`config.mk`:
```
export PLATFORM = ihp-sg13g2
export DESIGN_NAME = calc_sequencer
export DESIGN_NICKNAME = d
export VERILOG_FILES = /design/src/rtl/calc_sequencer.sv
export SDC_FILE = /design/constraint.sdc
export NUM_CORES = 1
export LEC_CHECK = 0
export BUFFER_PORTS_ARGS = -buffer_cell sg13g2_buf_2
export CAP_MARGIN = 10
export CORE_MARGIN = 18
export CORE_UTILIZATION = 45
export DETAILED_ROUTE_END_ITERATION = 10
export PLACE_DENSITY = 0.7
export SLEW_MARGIN = 20
export SYNTH_ARGS = -nofsm -noshare
export SYNTH_HDL_FRONTEND = slang
export SYNTH_SLANG_ARGS = --single-unit
```
`constraint.sdc`:
```
create_clock -name clk -period 2.5 [get_ports clk]
set_input_delay 0.5 -clock clk [delete_from_list [all_inputs] [get_ports clk]]
set_output_delay 0.5 -clock clk [all_outputs]
set_load 0.005 [all_outputs]
```
`src/rtl/calc_sequencer.sv`:
```
// Three-operand sequencer for the 11-bit calculator datapath.
// Chains operands through an external ALU and keeps a sticky overflow.
module calc_sequencer #(
  parameter int MAX_OPERANDS = 3
) (
  input  logic        clk,
  input  logic        rst_n,
  input  logic        clr,
  input  logic        op_valid,
  output logic        op_ready,
  input  logic [10:0] op_data,
  input  logic [1:0]  op_code,
  input  logic        op_last,
  output logic [10:0] alu_a,
  output logic [10:0] alu_b,
  output logic [1:0]  alu_s,
  output logic        alu_en,
  input  logic [10:0] alu_q,
  output logic        res_valid,
  input  logic        res_ready,
  output logic [10:0] res_q,
  output logic        res_ovf,
  output logic        busy
);

  typedef enum logic [1:0] {
    IDLE,
    ACCEPT,
    EXEC,
    DONE
  } state_e;

  state_e      state_q, state_d;
  logic [9:0]  acc_q, acc_d;
  logic        ovf_q, ovf_d;
  logic [2:0]  cnt_q, cnt_d;
  logic [10:0] a_q, a_d;
  logic [10:0] b_q, b_d;
  logic [1:0]  s_q, s_d;
  logic        last_q, last_d;
  logic        hs;
  logic        unused_bit;

  // Bit 10 of an operand carries no information.
  assign unused_bit = op_data[10];

  assign op_ready  = ((state_q == IDLE) || (state_q == ACCEPT)) && !clr;
  assign hs        = op_valid && op_ready;
  assign alu_en    = (state_q == EXEC);
  assign res_valid = (state_q == DONE);
  assign busy      = (state_q != IDLE);
  assign res_q     = {ovf_q, acc_q};
  assign res_ovf   = ovf_q;
  assign alu_a     = a_q;
  assign alu_b     = b_q;
  assign alu_s     = s_q;

  always_comb begin
    state_d = state_q;
    acc_d   = acc_q;
    ovf_d   = ovf_q;
    cnt_d   = cnt_q;
    a_d     = a_q;
    b_d     = b_q;
    s_d     = s_q;
    last_d  = last_q;
    if (clr) begin
      state_d = IDLE;
      acc_d   = '0;
      ovf_d   = 1'b0;
      cnt_d   = '0;
      a_d     = '0;
      b_d     = '0;
      s_d     = '0;
      last_d  = 1'b0;
    end else begin
      unique case (state_q)
        IDLE: begin
          if (hs) begin
            acc_d   = op_data[9:0];
            ovf_d   = 1'b0;
            cnt_d   = 3'd1;
            state_d = op_last ? DONE : ACCEPT;
          end
        end
        ACCEPT: begin
          if (hs) begin
            a_d     = {1'b0, acc_q};
            b_d     = {1'b0, op_data[9:0]};
            s_d     = op_code;
            cnt_d   = cnt_q + 3'd1;
            last_d  = op_last ||
                      ((cnt_q + 3'd1) == 3'(MAX_OPERANDS));
            state_d = EXEC;
          end
        end
        EXEC: begin
          acc_d   = alu_q[9:0];
          ovf_d   = ovf_q | alu_q[10];
          state_d = last_q ? DONE : ACCEPT;
        end
        DONE: begin
          if (res_ready) state_d = IDLE;
        end
        default: state_d = IDLE;
      endcase
    end
  end

  always_ff @(posedge clk) begin
    if (!rst_n) begin
      state_q <= IDLE;
      acc_q   <= '0;
      ovf_q   <= 1'b0;
      cnt_q   <= '0;
      a_q     <= '0;
      b_q     <= '0;
      s_q     <= '0;
      last_q  <= 1'b0;
    end else begin
      state_q <= state_d;
      acc_q   <= acc_d;
      ovf_q   <= ovf_d;
      cnt_q   <= cnt_d;
      a_q     <= a_d;
      b_q     <= b_d;
      s_q     <= s_d;
      last_q  <= last_d;
    end
  end

endmodule

```
**Word level (Yosys, flattened, before mapping)**

Cells that the tools add are included.

- Input bits: 30
- Flip-flop bits (word level): 39

- Bitwise operators: 2
- Eq/ne operators: 7
- Add/sub/neg operators: 1
- Reduce and logical (&&, ||, !) cells: 14
- Muxes and demuxes: 13

Operators with widths:

| cell | number |
|---|---|
| $pmux W10 S2 | 1 |
| $mux W10 | 1 |
| $mux W2 | 5 |
| $pmux W2 S4 | 1 |
| $mux W3 | 2 |
| $pmux W3 S2 | 1 |
| $reduce_and A3 Y1 | 2 |
| $reduce_bool A2 Y1 | 3 |
| $eq A2 B2 Y1 const B | 2 |
| $ne A2 B2 Y1 const B | 2 |
| $reduce_and A2 Y1 | 2 |
| $add A3 B1 Y3 const B | 1 |
| $eq A3 B2 Y1 const B | 1 |
| $eq A2 B1 Y1 const B | 1 |
| $logic_and A1 B1 Y1 | 2 |
| $logic_not A2 Y1 | 1 |
| $logic_or A1 B1 Y1 | 2 |
| $ne A2 B1 Y1 const B | 1 |
| $pmux W1 S2 | 1 |
| $reduce_or A2 Y1 | 1 |
| $logic_not A1 Y1 | 1 |
| $mux W1 | 1 |
| $not A1 Y1 | 1 |
| $or A1 B1 Y1 | 1 |

**Longest topological paths before layout**

Gate-level depths: netlist of the first run.

- Word-level depth: 6
- Mapped depth: 7
- Gate-level depth less buffers: 4

**Worst setup path after synthesis of the first run**

OpenSTA, ideal clock, no wires.

- Kind: in2reg
- From: input port op_valid
- To: register cnt_q[2]
- Buffers on the path: 1
- Stages on the path: 5
- Setup time: 0.126 ns
- Path slack: 1.393 ns
- Arrival: 0.981 ns
- Cells stage by stage: nor2b_2 -> and2_1 -> buf_8 -> nand4_1 -> a21oi_1

- Cells in the longest elaborated chain, start to end: 3

Ends and longest elaborated chain:

| element | line | RTL |
|---|---|---|
| from (decl) | 9 | `input logic op_valid,` |
| $logic_and A1 B1 Y1 * | 48 | `assign hs = op_valid && op_ready;` |
| $ne A2 B2 Y1 (no line) | -- |  |
| $reduce_and A3 Y1 (no line) * | -- |  |
| to (signal assigned) | 124 | `cnt_q <= cnt_d;` |
| to (decl) | 36 | `logic [2:0] cnt_q, cnt_d;` |

Mark *: on every way between the ends. The rest lies on a longest branch, timed or not.
A chain may end at the register's enable or synchronous reset.

**Final worst setup path of the first run**

- From: register state_q[0]
- To: output port res_valid

- Cells in the longest elaborated chain, start to end: 1

Ends and longest elaborated chain:

| element | line | RTL |
|---|---|---|
| from (decl) | 33 | `state_e state_q, state_d;` |
| from (signal assigned) | 121 | `state_q <= state_d;` |
| $eq A2 B2 Y1 | 50 | `assign res_valid = (state_q == DONE);` |
| to (decl) | 19 | `output logic res_valid,` |

No other way between the ends.

==> results of run 1 <==
==> critical path, delay by kind of cell (launching register included) <==
family | cells | cell delay (ps)
and+or+nand+nor | 1 | 70
buffers and inverters | 3 | 380
DFF | 1 | 210
==> final timing paths <==
check | startpoint | endpoint | cells past startpoint
worst max register to register | state_q[0] | alu_b[1] | 7
worst max-delay path | state_q[0] | res_valid | 4
worst min register to register | alu_b[7] | alu_b[7] | 2
worst min-delay path | alu_b[7] | alu_b[7] | 2
==> layout by cell type (no fill, tap or decap), drive strengths merged <==
master | synthesis | final
o21ai | 4 | 4
xor2 | 1 | 1
tiehi | 1 | 39
dfrbpq | 39 | 39
nand2b | 2 | 2
nor3 | 15 | 15
nand3 | 2 | 2
nor2 | 30 | 30
inv | 4 | 5
nand4 | 1 | 1
a21oi | 29 | 29
nor2b | 3 | 3
tielo | 1 | 2
nand2 | 47 | 47
and2 | 1 | 1
buf | 16 | 92
mux2 | 11 | 11
==> registers in the layout, indices dropped and copies added, names as in the netlist <==
register	flops
cnt_q	3
alu_s	2
last_q	1
alu_a	10
acc_q	10
res_ovf	1
alu_b	10
state_q	2
==> per-layer routing <==
metal / part of all wire [%] / wire length [um]
Metal5: 0 / 0
Metal3: 43 / 3020
Metal2: 57 / 4020
Metal4: 0.49 / 35
==> logic make-up after synthesis <==
| logic type | Yosys count | synth area share, % |
|---|---|---|
| muxes | 11 | 5.64 |
| AOI/OAI and AO/OA | 33 | 8.61 |
| DFF | 39 | 53.9 |
| and+or+nand+nor | 101 | 24.1 |
| buffers and inverters | 20 | 6.86 |
| other | 2 | 0.410 |
| xor gates and xnor gates | 1 | 0.410 |
==> area by class of cell <==
class / instances / area (um^2) / area share [%]
inverters: 4 / 21.8 / 0.488
repair buffers: 83 / 722 / 16.2
tie cells: 41 / 298 / 6.67
clock inverters: 1 / 5.44 / 0.122
flip-flops and latches: 39 / 1910 / 42.8
multi-input cells: 146 / 1370 / 30.8
clock buffers: 9 / 131 / 2.93
==> where the power goes <==
part | switching [mW] | internal (mW)
sequential | 0.00429 | 0.854
clock | 0.136 | 0.133
combinational | 0.0460 | 0.0347
total | 0.186 | 1.02
==> summary.txt, run 1 <==
Outcome
  • Status: completed

Logic synthesis
  • Count leader, synth: nand2_1
  • Ys flop type: dfrbpq_1
  • Cells after Synth: 207
  • Synth area leader: dfrbpq_1
  • Mapped Area: 3540 um^2
  • Synth cell types: 21
  • Top-area cell type share of the netlist area: 53.9%
  • #FFs+latches synth: 39
  • Most frequent cells after synthesis: nand2_1, dfrbpq_1, nor2_1
  • Avg Inst Size Synth: 17.1 um^2
  • YS warnings: 1
  • Seq/Total Area, Yosys: 53.9%
  • Top cells by area, synth: dfrbpq_1, nand2_1, a21oi_1

Global route
  • GR Layer Usage Metal4: 0%
  • Initial antenna violation count: 0
  • Metal2 Use GR: 17.4%
  • Global routing's busiest layer: Metal2
  • GRT Resource Usage Total: 6.44%
  • Largest net degree at the start of global routing: 9
  • Vias in the first global route: 1774
  • First-pass GRT wire length: 11.1 mm
  • Overflow after GRT: 0
  • GR Layer Usage Metal3: 9.41%

Clocking
  • Hold buffer count at cts: 0
  • Clock root buffer: buf_4
  • CTS tree: done
  • Setup bufs post-CTS: 0
  • Cts repair resizes: 0
  • Num CTS Buffers: 9
  • H-tree Lvls: 3
  • CTS sink cnt: 39
  • Worst-path clk slew: 40 ps
  • Clk buf depth: 2
  • Skew-Pair Late Insertion Delay: 220 ps

Timing
  • Max-fanout violation count: 0
  • Setup Total Neg Slack: 0 ps
  • RSZ-0062 raised after global routing: false
  • Setup ws final: 1120 ps
  • Hold WS: 297 ps
  • Clk_skew: 4.91 ps
  • Max-slew violations: 0
  • Slew HR: 90.1%
  • Hold Fails Final Rpt: 0
  • Tcrit/Tclk final: 55.3%
  • Setup-failing EPs final: 0
  • Actual slew at the worst max-slew pin: 247 ps
  • Min Tclk post-route: 1380 ps
  • Max Fclk: 0.723 GHz

Place
  • Routability cong.: 0.490
  • Placed insts: 313
  • Placed instance area: 4330 um^2
  • HPWL Detailed: 5.71 mm
  • Pre-CTS WS: 1050 ps
  • Port Buffers: 66

Floorplan
  • IO Count: 70
  • Starting density of the core: 46.1%
  • Die Ht: 125 um
  • Core ar.: 7680 um^2
  • Die X: 125 um
  • Num rows: 23
  • Tapcells: 0
  • Die area: 15600 um^2

Setup path
  • CP Data Required Time: 2000 ps
  • Crit start category: register
  • R2r setup slk: 1230 ps
  • Crit path DAT: 880 ps
  • Crit-path cells: buf_1 -> inv_1 -> nor2_1 -> buf_2
  • Worst path max stage delay: 210 ps
  • Crit-path max FO: 7
  • Slowest CP cell: dfrbpq_1
  • Worst Path Class, Setup: register to primary output
  • Worst setup EP type: primary output

Route
  • WL/cell: 21.9 um
  • Vias per cell: 4.95
  • TritonRoute pass-1 iters: 4
  • Iteration-0 DRC Markers: 84
  • Final antenna-violating net count: 0
  • DRC Markers: 0
  • Final WL: 7.08 mm
  • Total number of vias: 1598

Worst hold path
  • Min-Delay Path Class: register to register

Cells and area
  • Utilization after layout: 58.1%
  • Fin cells: 323
  • # fillers: 452
  • Cell area after layout: 4460 um^2
  • Nets: 354
  • Antenna cells: 0
  • Layout area overhead: 26.0%
  • Share of layout cells above drive strength 1: 27.2%

Pwr
  • LEAKAGE: 213 nW
  • Max VDD drop: 2.69 mV
  • Power Density: 271 nW/um^2
  • Final Power: 1.21 mW

Run
  • Max cap viols: 0
Power figures use the tool's default switching activity.
==> run 2: changes to the inputs <==
==> constraint.sdc (replaced) <==
create_clock -name clk -period 1.37 [get_ports clk]
set_input_delay 0.274 -clock clk [delete_from_list [all_inputs] [get_ports clk]]
set_output_delay 0.274 -clock clk [all_outputs]
set_load 0.005 [all_outputs]
==> run 2 against run 1 <==
Compared with the run above:
- sequential power up 83%
- total power increased by 82%
- clock skew about the same
- worst setup slack worse by 960 ps
- highest routed layer unchanged
- die area did not move
- first-iteration DRC count shrank 19%
- clock power increased by 81%
==> summary.txt, run 2 (synthesized netlist as in run 1, its figures left out) <==
Global route
  • Overflow after GRT: 0
  • Vias in the first global route: 1750
  • First-pass GRT wire length: 10.9 mm
  • Initial antenna violation count: 0
  • GRT Resource Usage Total: 6.41%
  • Largest net degree at the start of global routing: 9

Cells and area
  • Layout area overhead: 26.9%
  • Antenna cells: 0
  • Commonest non-fill, non-tap cells in the layout: buf_2, nand2_1, dfrbpq_1, tiehi, nor2_1
  • Most common cell after layout, fill and taps aside: buf_2
  • Share of layout cells above drive strength 1: 29.0%
  • Utilization after layout: 58.6%
  • Nets: 355

Pwr
  • Max VDD drop: 6.47 mV
  • Power Density: 490 nW/um^2
  • Clock power frac: 22.1%
  • P_int: 1.87 mW
  • Switch share: 15.2%
  • Sequential fraction of design power: 71.1%
  • Final Power: 2.20 mW
  • Gate power share: 6.8%
  • Switch Pwr: 0.334 mW
  • LEAKAGE: 215 nW

Timing
  • Actual slew at the worst max-slew pin: 364 ps
  • Min Tclk post-route: 1220 ps
  • Max-slew violations: 0
  • Slew HR: 85.5%
  • Hold Fails Final Rpt: 0
  • Clk_skew: 4.89 ps
  • Tcrit/Tclk final: 88.8%
  • RSZ-0062 raised after global routing: false
  • Max Fclk: 0.822 GHz
  • Setup Total Neg Slack: 0 ps
  • Max-fanout violation count: 0
  • Setup-failing EPs final: 0

Place
  • Port Buffers: 66
  • Routability cong.: 0.490
  • HPWL Detailed: 5.65 mm

Setup path
  • CP dominant cell by count: buf_2
  • Crit-path cells: nor2b_2 -> buf_2 -> buf_2
  • Reg2reg end: alu_b[3]
  • Slowest CP cell: dfrbpq_1
  • Crit start category: register
  • R2r setup slk: 260 ps
  • CP Data Required Time: 1100 ps
  • Worst path max stage delay: 220 ps
  • Worst-case reg-to-reg path depth: 5
  • Crit-path max FO: 8
  • Crit path DAT: 940 ps
  • Worst Path Class, Setup: register to primary output
  • Worst setup EP type: primary output
  • Reg2reg start: state_q[0]

Clocking
  • CTS tree: done
  • Hold buffer count at cts: 0
  • CTS sink cnt: 39
  • Worst-path clk slew: 40 ps
  • Clk buf depth: 2
  • Cts repair resizes: 0
  • Skew-Pair Late Insertion Delay: 220 ps
  • Setup bufs post-CTS: 0
  • H-tree Lvls: 3
  • Clock root buffer: buf_4
  • Num CTS Buffers: 9

Floorplan
  • IO Count: 70
  • Num rows: 23
  • Starting density of the core: 46.1%
  • Die area: 15600 um^2
  • Die X: 125 um
  • Die Ht: 125 um
  • Tapcells: 0
  • Core ar.: 7680 um^2

Route
  • Vias per cell: 4.95
  • Iteration-0 DRC Markers: 68
  • DRC Markers: 0
  • DRT Metal2 WL: 4.00 mm
  • Final WL: 6.94 mm
  • Routed Metal3 length: 2.93 mm
  • WL/cell: 21.4 um
  • Total number of vias: 1604
  • Final antenna-violating net count: 0
  • Top layer in use: Metal4
  • Routed wl Metal4: 7 um
  • TritonRoute pass-1 iters: 4

Worst hold path
  • Hold Path Cell Cnt: 3
  • Hold EP: alu_s[1]
  • Min-delay src: op_code[1]
  • Min-Delay Path Class: input pin to register

Run
  • Max cap viols: 0

Outcome
  • Status: completed
run 2: cell types whose count changed in the layout (fill, tap and decap cells not counted):
| cell | before | now |
|---|---|---|
| buf_1 | 17 | 12 |
| buf_2 | 66 | 69 |
| buf_4 | 9 | 12 |
run 2: power groups by stage:
| stage | clock network, mW | logic, mW | registers, mW |
|---|---|---|---|
| 2_1_floorplan | 0 | 0.0920 | 1.58 |
| 3_3_place_gp | 0 | 0.147 | 1.59 |
| 3_5_place_dp | 0 | 0.148 | 1.59 |
| 4_1_cts | 0.505 | 0.149 | 1.57 |
| 5_1_grt | 0.550 | 0.167 | 1.57 |
| 6_report | 0.486 | 0.149 | 1.57 |
run 2: worst max path at each step:
stage                from        to  cells past startpoint
2_1_floorplan  state_q[1]  acc_q[0]                      6
3_3_place_gp     op_valid  acc_q[4]                      6
3_5_place_dp     op_valid  alu_b[3]                      6
4_1_cts        state_q[1]    alu_en                      3
5_1_grt        state_q[1]    alu_en                      3
6_report       state_q[1]    alu_en                      3
run 2: cell type report:
| class | instances | area (um^2) |
|---|---|---|
| fill | 442 | 3180 |
| sequential | 39 | 1910 |
| clock buffer | 9 | 131 |
| timing repair buffer | 84 | 757 |
| multi-input combinational | 146 | 1370 |
| clock inverter | 1 | 5.44 |
| inverter | 4 | 21.8 |
| tie | 41 | 298 |
run 2: per-stage QoR:
stage               hold slack (ps)  worst slack (ps)  instance area [um^2]  cells
detailed placement              289               141                  4360    314
global placement                285               154                  4360    314
finish                          219               153                  4500    324
global route                    203              78.7                  4500    324
floorplan                       283               475                  3820    246
CTS                             211               127                  4500    324
run 2: worst max-delay path: cells and delay by family (launching register included):
family	cells	cell delay, ps
and+or+nand+nor	1	190
buffers and inverters	2	310
DFF	1	220
run 2: layer usage:
layer	up-vias	global-route usage, %
Metal2	700	16.4
Metal4	0	0
Metal5	-	0
Metal3	6	10.0
Metal1	898	-
==> run 3: changes to the inputs <==
--- a/config.mk
+++ b/config.mk
@@ -7,10 +7,11 @@
 export LEC_CHECK = 0
 export BUFFER_PORTS_ARGS = -buffer_cell sg13g2_buf_2
 export CAP_MARGIN = 10
+export CORE_ASPECT_RATIO = 0.6
 export CORE_MARGIN = 18
-export CORE_UTILIZATION = 45
+export CORE_UTILIZATION = 50
 export DETAILED_ROUTE_END_ITERATION = 10
-export PLACE_DENSITY = 0.7
+export PLACE_DENSITY = 0.8
 export SLEW_MARGIN = 20
 export SYNTH_ARGS = -nofsm -noshare
 export SYNTH_HDL_FRONTEND = slang
==> run 3 against run 2 <==
Compared with the run above:
- routed wire length rose by 11%
- die area fell by 5.9%
- total power rose by 0.28%
- non-clock buffer count rose by 3
- global-route usage rose by 1.0 points
- final cell count rose by 0.93%
- worst setup slack improved by 25 ps
- sequential share of layout area barely moved
==> summary.txt, run 3 (synthesized netlist as in run 1, its figures left out) <==
Timing
  • Max-slew violations: 0
  • Slew HR: 91.5%
  • Tcrit/Tclk final: 87.0%
  • Setup Total Neg Slack: 0 ps
  • Max-fanout violation count: 0
  • Setup-failing EPs final: 0
  • Hold Fails Final Rpt: 0
  • Actual slew at the worst max-slew pin: 214 ps
  • Min Tclk post-route: 1190 ps
  • Setup ws final: 178 ps
  • Max Fclk: 0.839 GHz
  • Clk_skew: 3.49 ps
  • RSZ-0062 raised after global routing: false

Pwr
  • Final Power: 2.21 mW
  • Power Density: 492 nW/um^2
  • Max VDD drop: 3.77 mV
  • LEAKAGE: 169 nW

Global route
  • First-pass GRT wire length: 12.0 mm
  • Initial antenna violation count: 0
  • Vias in the first global route: 1776
  • Overflow after GRT: 0
  • Largest net degree at the start of global routing: 9
  • GRT Resource Usage Total: 7.46%

Route
  • Final WL: 7.69 mm
  • Vias per cell: 5.07
  • Total number of vias: 1658
  • Final antenna-violating net count: 0
  • DRC Markers: 0
  • TritonRoute pass-1 iters: 4
  • Iteration-0 DRC Markers: 63
  • WL/cell: 23.5 um

Floorplan
  • Core ar.: 6940 um^2
  • Starting density of the core: 51.0%
  • Die X: 145 um
  • Die Ht: 101 um
  • Num rows: 17
  • IO Count: 70
  • Tapcells: 0
  • Die area: 14600 um^2

Clocking
  • Hold buffer count at cts: 0
  • Num CTS Buffers: 9
  • CTS tree: done
  • Skew-Pair Late Insertion Delay: 220 ps
  • Clk buf depth: 2
  • H-tree Lvls: 3
  • Clock root buffer: buf_4
  • Worst-path clk slew: 40 ps
  • Setup bufs post-CTS: 0
  • Cts repair resizes: 0
  • CTS sink cnt: 39

Cells and area
  • Layout area overhead: 26.8%
  • Most common cell after layout, fill and taps aside: buf_2
  • Share of layout cells above drive strength 1: 27.2%
  • # fillers: 387
  • Fin cells: 327
  • Nets: 358
  • Antenna cells: 0
  • Utilization after layout: 64.7%
  • Commonest non-fill, non-tap cells in the layout: buf_2, nand2_1, dfrbpq_1, tiehi, nor2_1

Setup path
  • Buf/Inv on CP: 3
  • Crit-path max FO: 6
  • Crit start category: register
  • Worst setup EP type: primary output
  • CP Data Required Time: 1100 ps
  • Worst Path Class, Setup: register to primary output
  • Crit path DAT: 920 ps
  • Worst path max stage delay: 250 ps
  • Slowest CP cell: dfrbpq_1
  • Worst path top cell family by delay: buffers and inverters
  • Crit-path cells: buf_1 -> inv_1 -> nor2_1 -> buf_2

Place
  • Routability cong.: 0.521
  • Placed insts: 317
  • Port Buffers: 66
  • Pre-CTS WS: 177 ps
  • HPWL Detailed: 6.32 mm

Run
  • Max cap viols: 0

Outcome
  • Status: completed

Worst hold path
  • Min-Delay Path Class: input pin to register
==> run 3: changes by cell type in the layout (fill, tap and decap cells not counted) <==
cell	before	now
buf_4	12	9
buf_1	12	20
buf_2	69	67
==> run 3: final timing paths <==
| path | from | endpoint | slack (ps) | depth (start not counted) |
|---|---|---|---|---|
| hold / removal | op_code[0] | alu_s[0] | 220 | 3 |
| setup / recovery | state_q[0] | res_valid | 180 | 4 |
| setup reg to reg | state_q[0] | acc_q[2] | 250 | 6 |
| hold reg to reg | alu_b[9] | alu_b[9] | 300 | 2 |
==> run 3: power by group <==
part,internal (mW),switching [mW],total [mW]
clock,0.243,0.248,0.490
sequential,1.56,0.00931,1.57
combinational,0.0647,0.0865,0.151
total,1.87,0.343,2.21
==> run 3: layout make-up <==
class	count	area [um^2]	share of cell area (%)
inverters	4	21.8	0.485
clock buffers	9	131	2.91
repair buffers	87	753	16.8
clock inverters	1	5.44	0.121
multi-input cells	146	1370	30.6
flip-flops and latches	39	1910	42.5
tie cells	41	298	6.62
==> run 3: worst register-to-register path: cells and delay by family (launching register included) <==
family	cells	stage delay [ps]
AOI/OAI and AO/OA	1	110
DFF	1	250
and+or+nand+nor	2	170
buffers and inverters	3	470
==> run 3: per-layer routing <==
layer	track usage, %	up-vias	wire (um)	share of wire [%]
Metal1	-	902	-	-
Metal2	19.0	734	4180	54
Metal3	11.8	22	3410	44
Metal4	0	0	99	1.3
Metal5	0	-	0	0
==> run 3: metrics by stage <==
stage | instance area (um^2) | hold slack (ps)
finish | 4490 | 224
global route | 4490 | 197
CTS | 4490 | 214
detailed placement | 4360 | 294
global placement | 4360 | 285
floorplan | 3820 | 283
